==> src/rtl/vma_mem_req.sv <==
// vma_mem_req: memory-request sequencer fed by the VMA board.
// Each EBOX memory cycle (START pulse) becomes one of these:
//   - a fast-memory (AC) access,
//   - an MBOX request using the REQ/ACK/DONE handshake,
//   - an address-break trap,
//   - nothing, when neither READ nor WRITE is set.
// A cycle counter aborts an MBOX request that never completes. The abort sets
// the sticky NXM flag and still pulses MEM_DONE, so the EBOX never hangs.
// Ports:
//   clk, RESET_n        clock, async active-low reset
//   START/READ/WRITE    cycle request from MCL (sampled only when idle)
//   VMA/AC_REF/MATCH    latched address, AC decode, address-break compare
//   ABRK_RD/ABRK_WR     address-break enables
//   MB_REQ/ADDR/RD/WR   MBOX request, held stable until MB_ACK
//   MB_ACK/MB_DONE      MBOX handshake inputs
//   FM_SEL/FM_ADR       fast-memory strobe and AC number
//   BUSY/MEM_DONE       sequencer status, one-cycle completion pulse
//   ADR_BRK_TRAP/NXM    sticky error flags, cleared by CLR_ERR
module vma_mem_req #(
  parameter int ADDR_W  = 23,
  parameter int TIMEOUT = 64
) (
  input  logic              clk,
  input  logic              RESET_n,
  input  logic              START,
  input  logic              READ,
  input  logic              WRITE,
  input  logic [ADDR_W-1:0] VMA,
  input  logic              AC_REF,
  input  logic              MATCH,
  input  logic              ABRK_RD,
  input  logic              ABRK_WR,
  output logic              MB_REQ,
  output logic [ADDR_W-1:0] MB_ADDR,
  output logic              MB_RD,
  output logic              MB_WR,
  input  logic              MB_ACK,
  input  logic              MB_DONE,
  output logic              FM_SEL,
  output logic [3:0]        FM_ADR,
  output logic              BUSY,
  output logic              MEM_DONE,
  output logic              ADR_BRK_TRAP,
  output logic              NXM,
  input  logic              CLR_ERR
);

  localparam int CNT_W = $clog2(TIMEOUT + 1);
  localparam logic [CNT_W-1:0] CNT_EXP = CNT_W'(TIMEOUT - 1);
  localparam logic [CNT_W-1:0] CNT_MAX = CNT_W'(TIMEOUT);

  typedef enum logic [2:0] {S_IDLE, S_FM, S_REQ, S_WAIT, S_DONE} state_e;

  state_e              state_q, state_d;
  logic [CNT_W-1:0]    cnt_q, cnt_d;
  logic [ADDR_W-1:0]   addr_q, addr_d;
  logic                rd_q, rd_d, wr_q, wr_d;
  logic [3:0]          fm_adr_q, fm_adr_d;
  logic                trap_q, trap_d, nxm_q, nxm_d;
  logic                trap_set, nxm_set, expire, brk;

  // Expiry is judged on the current count, so the request is visible for
  // exactly TIMEOUT cycles before the abort takes effect.
  assign expire = (cnt_q == CNT_EXP);
  assign brk    = MATCH & ((READ & ABRK_RD) | (WRITE & ABRK_WR));

  always_comb begin
    state_d  = state_q;
    cnt_d    = cnt_q;
    addr_d   = addr_q;
    rd_d     = rd_q;
    wr_d     = wr_q;
    fm_adr_d = fm_adr_q;
    trap_set = 1'b0;
    nxm_set  = 1'b0;
    unique case (state_q)
      S_IDLE: begin
        if (START && (READ || WRITE)) begin
          addr_d   = VMA;
          rd_d     = READ;
          wr_d     = WRITE;
          fm_adr_d = VMA[3:0];
          if (brk) begin
            trap_set = 1'b1;
          end else if (AC_REF) begin
            state_d = S_FM;
          end else begin
            state_d = S_REQ;
            cnt_d   = '0;
          end
        end
      end
      S_FM: state_d = S_IDLE;
      S_REQ: begin
        if (cnt_q != CNT_MAX) cnt_d = cnt_q + 1'b1;
        // A completion in the expiry cycle wins over the timeout.
        if (MB_ACK && MB_DONE) begin
          state_d = S_DONE;
        end else if (expire) begin
          nxm_set = 1'b1;
          state_d = S_DONE;
        end else if (MB_ACK) begin
          state_d = S_WAIT;
        end
      end
      S_WAIT: begin
        if (cnt_q != CNT_MAX) cnt_d = cnt_q + 1'b1;
        if (MB_DONE) begin
          state_d = S_DONE;
        end else if (expire) begin
          nxm_set = 1'b1;
          state_d = S_DONE;
        end
      end
      S_DONE: begin
        state_d = S_IDLE;
        rd_d    = 1'b0;
        wr_d    = 1'b0;
      end
      default: state_d = S_IDLE;
    endcase
    // A flag being set in the same cycle as CLR_ERR stays set.
    trap_d = trap_set ? 1'b1 : (CLR_ERR ? 1'b0 : trap_q);
    nxm_d  = nxm_set  ? 1'b1 : (CLR_ERR ? 1'b0 : nxm_q);
  end

  always_ff @(posedge clk or negedge RESET_n) begin
    if (!RESET_n) begin
      state_q  <= S_IDLE;
      cnt_q    <= '0;
      addr_q   <= '0;
      rd_q     <= 1'b0;
      wr_q     <= 1'b0;
      fm_adr_q <= '0;
      trap_q   <= 1'b0;
      nxm_q    <= 1'b0;
    end else begin
      state_q  <= state_d;
      cnt_q    <= cnt_d;
      addr_q   <= addr_d;
      rd_q     <= rd_d;
      wr_q     <= wr_d;
      fm_adr_q <= fm_adr_d;
      trap_q   <= trap_d;
      nxm_q    <= nxm_d;
    end
  end

  // Strobes decode from registered state only.
  assign MB_REQ       = (state_q == S_REQ);
  assign FM_SEL       = (state_q == S_FM);
  assign MEM_DONE     = (state_q == S_FM) || (state_q == S_DONE);
  assign BUSY         = (state_q != S_IDLE);
  assign MB_ADDR      = addr_q;
  assign MB_RD        = rd_q;
  assign MB_WR        = wr_q;
  assign FM_ADR       = fm_adr_q;
  assign ADR_BRK_TRAP = trap_q;
  assign NXM          = nxm_q;

endmodule

==> config.mk <==
export PLATFORM = asap7
export DESIGN_NAME = vma_mem_req
export DESIGN_NICKNAME = d
export VERILOG_FILES = /design/src/rtl/vma_mem_req.sv
export SDC_FILE = /design/constraint.sdc
export NUM_CORES = 1
export LEC_CHECK = 0
export ABC_AREA = 0
export BUFFER_PORTS_ARGS = -buffer_cell BUFx2_ASAP7_75t_R
export CORE_MARGIN = 0.5
export CORE_UTILIZATION = 31
export CORNER = BC
export CTS_CLUSTER_SIZE = 20
export DETAILED_ROUTE_END_ITERATION = 10
export MAX_ROUTING_LAYER = M5
export SYNTH_ARGS = -nofsm -noshare
export SYNTH_HDL_FRONTEND = slang
export SYNTH_SLANG_ARGS = --single-unit
export TNS_END_PERCENT = 5
==> constraint.sdc <==
# times in ps, capacitances in fF
create_clock -name clk -period 170 [get_ports clk]
set_input_delay 17 -clock clk [delete_from_list [all_inputs] [get_ports clk]]
set_output_delay 17 -clock clk [all_outputs]
set_load 0.5 [all_outputs]
---- Word-level counts from Yosys, hierarchy flattened ----
Cells that the tools add are included.
cells by class
  $add $sub $neg .......................... 1
  eq/ne operators ......................... 12
  mux-type cells .......................... 28
  bitwise logic cells ..................... 4
  reduce and logical (&&, ||, !) cells .... 15
operators with widths
  cell                                                              count
  7-bit two-way mux                                                 4
  3-bit two-way mux                                                 7
  7-bit one-hot mux with 2 select lines                             1
  1-bit two-way mux                                                 11
  3-bit one-hot mux with 3 select lines                             1
  2-bit nonzero test                                                4
  7-bit by 1-bit adder with 7-bit output (second input constant)    1
  7-bit by 6-bit == test with 1-bit output (second input constant)  1
  7-bit != test (second input constant)                             1
  3-bit by 2-bit == test with 1-bit output (second input constant)  2
  2-bit != test (second input constant)                             3
  1-bit one-hot mux with 2 select lines                             3
  5-bit AND reduction                                               1
  4-bit by 1-bit != test with 1-bit output (second input constant)  1
  2-bit AND reduction                                               2
  4-bit AND reduction                                               1
  1-bit AND                                                         3
  3-bit by 1-bit == test with 1-bit output (second input constant)  1
  3-bit == test (second input constant)                             1
  3-bit zero test                                                   1
  3-bit != test (second input constant)                             1
  3-bit nonzero test                                                1
  1-bit logical AND                                                 2
  1-bit logical OR                                                  2
  other kinds (4)                                                   4
word-level totals
  bits in registers ....................... 41
  word-level logic and storage cells ...... 68

---- Longest topological paths before layout ----
Gate-level depths: netlist (run 1).
  depth after elaboration ................. 7
  gate-level depth with buffers ........... 6

---- Worst setup path before layout (run 1) ----
Ideal clock, no wire load.
  path kind ............................... reg-to-reg
  start point ............................. reg cnt_q[4]
  end point ............................... reg cnt_q[2]
  arrival ................................. 168.7 ps
  setup slack ............................. -13.6 ps
  stages on the path, launching flop included .. 6
  path buffers ............................ 0
  period minus slack after synthesis ...... 183.6 ps
  path through ............................ DFFASRHQNx1 AND4x1 AND4x2 OA22x2 OR2x6 AO221x2
on the way
  longest elaborated chain between the ends .. 3
RTL lines
  element                                             line     text
  from (decl)                                         55       logic [CNT_W-1:0] cnt_q, cnt_d;
  from (signal assigned)                              139      cnt_q <= cnt_d;
  7-bit != test                                       95, 107
  2-bit by 1-bit != test with 1-bit output (no line)  n/a
  5-bit AND reduction (no line)                       n/a
Every way passes these cells.
A chain may end at the register's enable or synchronous reset.

---- Final worst setup path (run 1) ----
  start point ............................. reg cnt_q[2]
  end point ............................... reg cnt_q[3]
on the way
  longest elaborated chain between the ends .. 3
RTL lines
  element                                                                               line
  7-bit by 1-bit adder with 7-bit output / 7-bit != test (equally long branches)        95, 107
  7-bit two-way mux / 2-bit by 1-bit != test with 1-bit output (equally long branches)  n/a
  7-bit one-hot mux with 2 select lines / 5-bit AND reduction (equally long branches)   n/a
Parallel ways exist; a longest one is shown, timed or not. The select of a mux whose other input is x is not followed.

==> impl_metrics.py, run 1 <==
metrics = {
    "yosys": {
        "synth_seq_cells": 37,
        "syn_area_per_cell_um2": 0.140,
        "synthSimpleGateAreaFrac_pct": 18.1,
        "seq_area_frac_synth_pct": 51.1,
        "ys_warn_count": 1,
        "synth-xor-area-share_pct": 0.584,
        "syn_area_um2": 27.4,
        "synthAdderAreaFrac_pct": 0,
        "synth_cells": 196,
        "ys_types": 31,
        "synth_compound_area_share_pct": 19.6,
        "synth_comb_area_leader": "compound AO/OA/AOI/OAI gates",
        "yosys-top-cells-area": "DFFASRHQNx1 51%, AND3x1 9.2%, AO21x1 8.6%",
        "synth_top_cell_area_share_pct": 51.1,
        "yosysTopAreaCell": "DFFASRHQNx1",
    },
    "power_and_ir_drop": {
        "p_per_area_mw_per_mm2": 43700,
        "finalPower_w": 0.00172,
        "vdd_ir_drop_max_v": 0.00893,
        "leakage_nw": 18.0,
    },
    "drt": {
        "routed.top_layer": "M5",
        "first_pass_iters": 2,
        "drt_iter0_drc": 41,
        "antenna_left": 0,
        "m3_length_um": 267,
        "routedWlPerCell_um": 1.42,
        "drc": 0,
        "vias_per_cell": 5.61,
        "drt-total-wl_um": 582,
        "route.m4.wl_um": 50,
        "wl_m2_um": 237,
        "vias": 2302,
    },
    "global_route": {
        "grt_start_max_net_pins": 38,
        "grt_pass1_vias": 2245,
        "gr-usage-all-layers_pct": 8.77,
        "grt_pass1_wl_um": 958,
        "gr-total-overflow": 0,
    },
    "critical_path": {
        "critPathTopFamily": "simple AND/OR/NAND/NOR gates",
        "path_cells": "AND4x1, AND4x2, OA22x2, OR2x6, AO221x2",
        "crit_slowest_cell": "DFFASRHQNx1",
        "slowest_delay_ps": 49,
        "cp-start-kind": "register",
        "cp.required_ps": 197,
        "cp_max_fo": 6,
        "arrival_ps": 202,
        "cp.buffers_inverters": 0,
        "endpoint_kind": "register",
        "critical_path_class": "reg -> reg",
        "r2r_slack_ps": -4,
    },
    "placement": {
        "dp_hpwl_um": 434,
        "place.gp.congestion": 0.524,
        "numPortBuffers": 69,
        "dp_cells": 370,
        "placed_area_um2": 36.2,
    },
    "final_layout": {
        "finalNonFillerCells": 410,
        "diodes": 0,
        "nets": 377,
        "fin_util_pct": 45.9,
        "area_growth_pct": 43.4,
        "fin_area_um2": 39.3,
        "drive_gt1_share_pct": 43.3,
    },
    "sta": {
        "fin_crit_ps": 174,
        "hold_viol": 0,
        "fin_ws_ps": -4.18,
        "slew_violations": 0,
        "rsz0062_at_grt": "true",
        "worst_slew_pin_slew_ps": 118,
        "fmax_mhz": 5740,
        "period_share_pct": 102,
        "fin_worst_skew_ps": 3.30,
        "slew-limit-headroom_pct": 63.0,
        "fin_setup_tns_ps": -14.7,
        "finalSetupViolations": 4,
    },
    "clocking": {
        "insertion_delay_ps": 38,
        "htreeDepth": 2,
        "cts_tree": "done",
        "clockRootBuffer": "BUFx2",
        "numCtsBuffers": 5,
        "clk_path_buf_depth": 2,
        "cts.clk_slew.worst_paths_ps": 23,
        "cts_sinks": 37,
    },
    "floorplanning": {
        "ios": 70,
        "initial_utilization_pct": 32.0,
        "dieArea_um2": 108,
        "coreArea_um2": 85.8,
        "die_x_um": 10.4,
        "placementRows": 34,
        "die_y_um": 10.4,
    },
    "outcome": {
        "violations": "setup timing",
        "status": "complete, but fails checks",
    },
    "run": {
        "maxCapViolCount": 0,
    },
    "worst_hold_path": {
        "hp-class": "in -> reg",
    },
}
## state kept, by name, summed over array words and instances, names as in the netlist
register and count:
MB_RD 1, MB_ADDR 23, state_q 3, ADR_BRK_TRAP 1, NXM 1, cnt_q 7, MB_WR 1
## routing by layer
layer,up-vias,track usage [%]
M1,898,-
M6,0,-
M4,37,2.56
M5,0,2.76
M2,1227,15.6
M3,140,12.5
M7,-,-
## synthesized netlist by cell type (all sizes together)
| master | instances |
|---|---|
| OA21 | 5 |
| DFFASRHQN | 37 |
| OR3 | 2 |
| AND2 | 3 |
| OR4 | 1 |
| OA22 | 1 |
| OR2 | 2 |
| AO22 | 1 |
| BUF | 14 |
| AO221 | 4 |
| NAND2 | 5 |
| XNOR2 | 1 |
| NOR3 | 2 |
| AO32 | 2 |
| AOI21 | 2 |
| AND4 | 2 |
| OA211 | 4 |
| AO21 | 27 |
| AND3 | 29 |
| NOR2 | 7 |
| OAI22 | 3 |
| INV | 39 |
| TIEHI | 1 |
| OAI21 | 2 |
## worst min-delay path: cells and delay by family
family	cells	cell delay, ps
buffers and inverters	1	13
AO/OA/AOI/OAI	1	16
AND/OR/NAND/NOR	1	8
## layout make-up
class                           count  area [um^2]
Clock buffer                        7        0.612
Fill cell                         464         46.4
Inverter                           39         1.79
Multi-Input combinational cell    105         10.5
Sequential cell                    37         14.0
Tap cell                           68         1.98
Tie cell                           37         1.62
Timing Repair Buffer              117         8.79
## layout by cell type (no fill, tap or decap)
cell type,n
OR3x4,1
OR4x1,1
OR3x1,1
DFFASRHQNx1,37
AO22x1,1
AND3x1,29
INVx3,1
NOR2x1,7
OA211x2,4
AND4x1,1
AO21x1,27
INVx4,1
INVx2,1
AOI21x1,2
OAI22x1,3
TIEHIx1,37
OA21x2,5
OA22x2,1
NAND2x1,5
AND2x2,3
BUFx2,105
BUFx3,18
AO32x1,2
AO221x2,3
AND4x2,1
NOR3x1,2
AO221x1,1
XNOR2x2,1
OAI21x1,2
OR2x6,1
INVx1,36
BUFx8,1
OR2x2,1
## cells by family (layout without fill, tap and decap cells)
logic type / count (synthesis) / after routing
AOI/OAI and AO/OA: 51 / 51
xor gates and xnor gates: 1 / 1
buffers and inverters: 53 / 163
DFF: 37 / 37
other: 1 / 37
and+or+nand+nor: 53 / 53
## per-stage QoR
| step | hold slack [ps] | setup slack [ps] |
|---|---|---|
| 4_1_cts | 1.61 | -3.22 |
| 3_5_place_dp | 27.5 | -1.96 |
| 3_3_place_gp | 27.4 | 0.0612 |
| 6_report | 3.19 | -4.18 |
| 5_1_grt | 0.0283 | -9.26 |
| 2_1_floorplan | 0.0965 | -13.6 |
## power by group
group	internal [W]	switching, W
clock	0.0000736	0.0000994
combinational	0.000516	0.000449
sequential	0.000523	0.0000590
total	0.00111	0.000608
## path summary, 6_finish.rpt
path,start,end,cells after the start
setup / recovery,cnt_q[2]$_DFFE_PN0P_,cnt_q[3]$_DFFE_PN0P_,5
min in group asynchronous,RESET_n,MB_ADDR[0]$_DFFE_PN0P_,2
hold reg to reg,ADR_BRK_TRAP$_DFFE_PN0P_,ADR_BRK_TRAP$_DFFE_PN0P_,1
hold / removal,AC_REF,state_q[1]$_DFFE_PN0P_,3
max in group asynchronous,RESET_n,state_q[1]$_DFFE_PN0P_,2
setup reg to reg,cnt_q[2]$_DFFE_PN0P_,cnt_q[3]$_DFFE_PN0P_,5
## repair_timing
item / 4_1_cts / 5_1_grt
setup buffers: 2 / 0
pin swaps: 2 / 0
resized for setup: 2 / 1
hold buffers: 31 / 0
setup endpoints to repair: 4 / 28
hold endpoints to repair: 31 / 0
Note: power is estimated with default switching activity, not from simulation.
==> inputs of run 2 (changes only) <==
- SKIP_LAST_GASP: unset -> 1
==> run 2 against run 1 <==
The flow still finishes with violations (setup timing). Flip-flop and latch count did not move. Die area is the same. Non-clock buffer count unchanged. Cell count stayed put. Critical endpoint unchanged. Clock power is essentially flat. Setup slack better by 0.095 ps. Highest routed layer unchanged. Clock skew is the same. First-iteration DRC count did not move. Register-to-register slack about the same.
==> impl_metrics.py, run 2 (synthesized netlist as in run 1, its figures left out) <==
metrics = {
    "power_and_ir_drop": {
        "p_int_w": 0.00111,
        "p_seq_share_pct": 33.8,
        "p_sw_w": 0.000607,
        "p_sw_share_pct": 35.3,
        "p_per_area_mw_per_mm2": 43700,
        "leakage_nw": 18.0,
        "vdd_ir_drop_max_v": 0.00893,
        "finalPower_w": 0.00172,
        "pwr-share-clk_pct": 10.1,
        "pwr-share-comb_pct": 56.1,
    },
    "critical_path": {
        "arrival_ps": 202,
        "startpoint": "cnt_q[2]$_DFFE_PN0P_",
        "cp.required_ps": 197,
        "slowest_delay_ps": 49,
        "critical_path_class": "reg -> reg",
        "path_cells": "AND4x1, AND4x2, OA22x2, OR2x6, AO221x2",
        "crit_slowest_cell": "DFFASRHQNx1",
        "endpoint_kind": "register",
        "r2r-start": "cnt_q[2]$_DFFE_PN0P_",
        "cp-start-kind": "register",
        "cp_max_fo": 6,
    },
    "placement": {
        "pre_cts_ws_ps": -1.96,
        "numPortBuffers": 69,
        "dp_hpwl_um": 434,
        "place.gp.congestion": 0.524,
    },
    "floorplanning": {
        "dieArea_um2": 108,
        "ios": 70,
        "placementRows": 34,
        "die_y_um": 10.4,
        "die_x_um": 10.4,
        "initial_utilization_pct": 32.0,
        "coreArea_um2": 85.8,
    },
    "final_layout": {
        "final_common_cell": "BUFx2",
        "area_growth_pct": 43.3,
        "nets": 377,
        "largest_reg_flops": 23,
        "diodes": 0,
        "drive_gt1_share_pct": 43.3,
        "most-common-layout-cells": "105 x BUFx2, 37 x DFFASRHQNx1, 37 x TIEHIx1",
    },
    "run": {
        "maxCapViolCount": 0,
    },
    "sta": {
        "fin_ws_ps": -4.08,
        "rsz0062_at_grt": "true",
        "fmax_mhz": 5740,
        "hold_viol": 0,
        "fin_setup_tns_ps": -14.4,
        "slew_violations": 0,
        "period_share_pct": 102,
        "slew-limit-headroom_pct": 63.0,
        "hold_slack_ps": 3.21,
        "worst_slew_pin_slew_ps": 118,
        "fin_worst_skew_ps": 3.30,
        "fin_crit_ps": 174,
        "finalSetupViolations": 4,
    },
    "outcome": {
        "violations": "setup timing",
        "status": "complete, but fails checks",
    },
    "global_route": {
        "grt_pass1_wl_um": 958,
        "grt_pass1_vias": 2245,
        "gr-usage-all-layers_pct": 8.77,
        "gr-total-overflow": 0,
        "grt_start_max_net_pins": 38,
    },
    "worst_hold_path": {
        "hp-class": "in -> reg",
        "holdCritStartpoint": "AC_REF",
    },
    "drt": {
        "vias_per_cell": 5.63,
        "vias": 2308,
        "drt_iter0_drc": 41,
        "antenna_left": 0,
        "drc": 0,
        "routedWlPerCell_um": 1.42,
        "drt-total-wl_um": 582,
        "first_pass_iters": 2,
    },
    "clocking": {
        "cts.clk_slew.worst_paths_ps": 23,
        "clk_path_buf_depth": 2,
        "cts_sinks": 37,
        "insertion_delay_ps": 38,
        "clockRootBuffer": "BUFx2",
        "htreeDepth": 2,
        "cts_tree": "done",
        "numCtsBuffers": 5,
    },
}
==> run 2: changes by cell type in the layout (fill, tap and decap cells not counted) <==
cell and change:
INVx3 -1, INVx2 +1
==> run 2: through the flow <==
stage | instances | utilization [%] | area [um^2]
after global routing | 410 | 45.9 | 39.3
final | 410 | 45.9 | 39.3
after floorplan | 232 | - | 29.0
after global placement | 370 | 42.3 | 36.2
after CTS | 410 | 45.9 | 39.3
after detailed placement | 370 | 42.3 | 36.2
==> run 2: worst max-delay path: cells and delay by family, from the launching register on <==
kind            cells  cell delay, ps
simple gates        3              72
compound gates      2              43
flops               1              49
==> run 2: path summary, 6_finish.rpt <==
path,end,slack [ps],cells past startpoint
setup / recovery,cnt_q[3]$_DFFE_PN0P_,-4,5
hold / removal,state_q[1]$_DFFE_PN0P_,3,3
setup reg to reg,cnt_q[3]$_DFFE_PN0P_,-4,5
hold reg to reg,ADR_BRK_TRAP$_DFFE_PN0P_,39,1
max in group asynchronous,state_q[1]$_DFFE_PN0P_,137,2
min in group asynchronous,MB_ADDR[0]$_DFFE_PN0P_,7,2
==> run 2: power by group through the flow <==
stage               combinational, W  sequential (W)  clock, W
floorplan                   0.000646        0.000599         0
global placement            0.000922        0.000592         0
detailed placement          0.000924        0.000593         0
CTS                         0.000969        0.000582  0.000177
global route                 0.00101        0.000589  0.000187
finish                      0.000964        0.000582  0.000173
==> run 2: cell type report <==
cell class | instances | area [um^2]
tie | 37 | 1.62
inverter | 39 | 1.78
timing repair buffer | 117 | 8.79
sequential | 37 | 14.0
fill | 465 | 46.4
multi-input combinational | 105 | 10.5
tap | 68 | 1.98
clock buffer | 7 | 0.612
==> run 2: layer usage <==
metal	part of all wire (%)	wire, um	global-route usage [%]	vias to the layer above
M4	8.8	51	2.56	37
M7	0	0	-	-
M3	46	267	12.5	142
M5	4.5	26	2.76	0
M6	0	0	-	0
M1	-	-	-	898
M2	41	236	15.6	1231
==> run 2: timing repair <==
| item | in CTS | in global routing |
|---|---|---|
| hold buffers | 31 | 0 |
| resized for setup | 2 | 0 |
| setup buffers | 2 | 0 |
| hold endpoints to repair | 31 | 0 |
| setup endpoints to repair | 4 | 28 |
| pin swaps | 2 | 0 |
==> inputs of run 3 (changes only) <==
- ABC_AREA: 0 -> 1
==> run 3 against run 2 <==
The run ends with hold timing, setup timing unresolved. Die area up 6.7%. Fmax up 1.8%. Sequential share of layout area down 2.0 points. Core utilization down 0.19 points. Sequential power up 3%. Clock power about the same. Global-route usage down 0.058 points. Critical path type is now reg -> out. Critical endpoint is now MEM_DONE. Largest power group unchanged.
==> impl_metrics.py, run 3 <==
metrics = {
    "outcome": {
        "status": "complete, but fails checks",
        "violations": "hold timing, setup timing",
    },
    "final_layout": {
        "final_common_cell": "BUFx2",
        "most-common-layout-cells": "101 x BUFx2, 41 x INVx1, 37 x DFFASRHQNx1, 37 x TIEHIx1, 28 x AND3x1",
        "fin_area_um2": 41.7,
        "largest_reg_flops": 23,
        "nets": 401,
        "area_growth_pct": 41.6,
        "drive_gt1_share_pct": 38.8,
        "diodes": 0,
    },
    "floorplanning": {
        "ios": 70,
        "initial_utilization_pct": 32.3,
        "placementRows": 35,
        "coreArea_um2": 91.3,
        "die_y_um": 10.7,
        "dieArea_um2": 116,
        "die_x_um": 10.7,
    },
    "yosys": {
        "synthAdderAreaFrac_pct": 0,
        "synth_flop_cell": "DFFASRHQNx1",
        "seq_area_frac_synth_pct": 47.6,
        "syn_area_per_cell_um2": 0.135,
        "synth_common_cells": "42 x INVx1, 37 x DFFASRHQNx1, 28 x AND3x1",
        "yosys-top-cells-area": "DFFASRHQNx1 48%, AND3x1 8.3%, AO21x1 7.7%",
        "synth_comb_area_leader": "compound AO/OA/AOI/OAI gates",
        "synth_cells": 219,
        "synthSimpleGateAreaFrac_pct": 20.2,
        "syn_area_um2": 29.5,
        "synth-xor-area-share_pct": 1.09,
        "synthArstFlopShare_pct": 100,
        "synth_seq_cells": 37,
        "synth.most_common_cell": "INVx1",
        "synth_compound_area_share_pct": 20.8,
        "synth_top_cell_area_share_pct": 47.6,
        "yosysTopAreaCell": "DFFASRHQNx1",
        "ys_types": 20,
        "ys_warn_count": 1,
    },
    "clocking": {
        "cts.clk_slew.worst_paths_ps": 23,
        "insertion_delay_ps": 37,
        "clk_path_buf_depth": 2,
        "htreeDepth": 2,
        "cts_tree": "done",
        "cts_sinks": 37,
        "clockRootBuffer": "BUFx2",
        "numCtsBuffers": 5,
    },
    "power_and_ir_drop": {
        "pwr-share-clk_pct": 9.2,
        "leakage_nw": 19.9,
        "p_sw_share_pct": 39.9,
        "p_int_w": 0.00113,
        "p_sw_w": 0.000751,
        "vdd_ir_drop_max_v": 0.0114,
        "pwr-share-comb_pct": 58.9,
        "p_per_area_mw_per_mm2": 45100,
        "p_seq_share_pct": 31.9,
    },
    "global_route": {
        "grt_pass1_vias": 2205,
        "grt_start_max_net_pins": 38,
        "gr-usage-all-layers_pct": 8.71,
        "gr-total-overflow": 0,
        "grt_pass1_wl_um": 982,
    },
    "placement": {
        "place.gp.congestion": 0.537,
        "placed_area_um2": 38.9,
        "dp_hpwl_um": 440,
        "numPortBuffers": 69,
    },
    "critical_path": {
        "arrival_ps": 154,
        "cp.buffers_inverters": 3,
        "critical_path_class": "reg -> out",
        "cp_max_fo": 4,
        "slowest_delay_ps": 45,
        "endpoint_kind": "output port",
        "critPathTopFamily": "flip-flops",
        "cp.required_ps": 153,
        "cp-start-kind": "register",
        "cpMostUsedCell": "BUFx3",
        "path_cells": "BUFx3, INVx2, AND3x1, AO21x1, BUFx3",
        "crit_slowest_cell": "DFFASRHQNx1",
    },
    "sta": {
        "fin_worst_skew_ps": 3.15,
        "slew-limit-headroom_pct": 63.1,
        "fin_ws_ps": -1.01,
        "period_share_pct": 101,
        "hold_slack_ps": -1.18,
        "slew_violations": 0,
        "finalSetupViolations": 3,
        "fin_crit_ps": 171,
        "hold_viol": 4,
        "worst_slew_pin_slew_ps": 118,
        "rsz0062_at_grt": "true",
        "fmax_mhz": 5850,
    },
    "drt": {
        "vias": 2381,
        "drt_iter0_drc": 20,
        "vias_per_cell": 5.46,
        "route.m4.wl_um": 59,
        "m3_length_um": 277,
        "drc": 0,
        "antenna_left": 0,
        "first_pass_iters": 2,
        "drt-total-wl_um": 598,
        "routedWlPerCell_um": 1.37,
        "wl_m2_um": 240,
    },
    "worst_hold_path": {
        "hp-class": "in -> async",
    },
    "run": {
        "maxCapViolCount": 0,
    },
}
==> run 3: cell count changes in the layout (fill, tap and decap cells not counted), moves of 3 or more <==
cell     previous run  this run
INVx1              36        41
NOR2x2              0         5
OAI21x1             2        16
AOI21x1             2         9
OA211x2             4         0
AO221x2             3         0
BUFx2             105       101
NAND2x1             5        17
NOR2x1              7        10
==> run 3: stage by stage <==
stage / setup slack (ps) / util, % / instances / TNS, ps / total power, W
after floorplan: -5.56 / - / 255 / -23.0 / 0.00138
after global routing: -8.01 / 45.7 / 436 / -105 / 0.00196
final: -1.01 / 45.7 / 436 / -1.42 / 0.00188
after global placement: 5.94 / 42.6 / 400 / 0 / 0.00168
after detailed placement: 3.17 / 42.6 / 400 / 0 / 0.00169
after CTS: -3.08 / 45.5 / 435 / -8.54 / 0.00188
==> run 3: worst paths after layout <==
path	startpoint	end	slack [ps]	depth (start not counted)
max in group asynchronous	RESET_n	cnt_q[3]$_DFFE_PN0P_	148	1
min reg2reg	NXM$_DFFE_PN0P_	NXM$_DFFE_PN0P_	38	1
max reg2reg	state_q[2]$_DFFE_PN0P_	MB_ADDR[7]$_DFFE_PN0P_	-0.2	5
min in group clk	MB_ACK	state_q[2]$_DFFE_PN0P_	5	4
max	state_q[0]$_DFFE_PN0P_	MEM_DONE	-1	5
min	RESET_n	MB_ADDR[18]$_DFFE_PN0P_	-1	1
==> run 3: worst register-to-register path, stage by stage, from the launching register on <==
cell and delay (ps):
DFFASRHQNx1 49, AND3x1 24, BUFx6f 18, BUFx3 28, AND3x1 27, AO21x1 13
==> run 3: kinds of logic after synthesis <==
logic type	count (synthesis)
and+or+nand+nor	65
AOI/OAI and AO/OA	58
buffers and inverters	56
DFF	37
xor gates and xnor gates	2
other	1
==> run 3: layout make-up <==
type,count,area [um^2]
fillers,507,49.6
flip-flops and latches,37,14.0
repair buffers,117,8.97
well taps,70,2.04
multi-input cells,125,12.5
inverters,43,2.00
clock buffers,7,0.612
tie cells,37,1.62
==> run 3: power groups by stage <==
stage	clock, W	combinational, W	sequential (W)
after floorplan	0	0.000757	0.000618
after global placement	0	0.00107	0.000610
after detailed placement	0	0.00108	0.000611
after CTS	0.000178	0.00110	0.000600
after global routing	0.000186	0.00116	0.000607
final	0.000173	0.00111	0.000600
==> run 3: timing repair <==
item	CTS	global route
gates resized for setup	2	1
hold buffers	27	0
hold endpoints to repair	27	0
setup buffers	1	1
pin swaps	1	1
setup endpoints to repair	9	32
==> run 3: layer usage <==
layer  global-route usage, %  vias up  part of all wire (%)
M4                      2.08       34                   9.9
M2                      15.6     1266                    40
M1                         -      947                     -
M5                      2.08        0                   3.5
M3                      13.1      134                    46
M6                         -        0                     0
M7                         -        -                     0
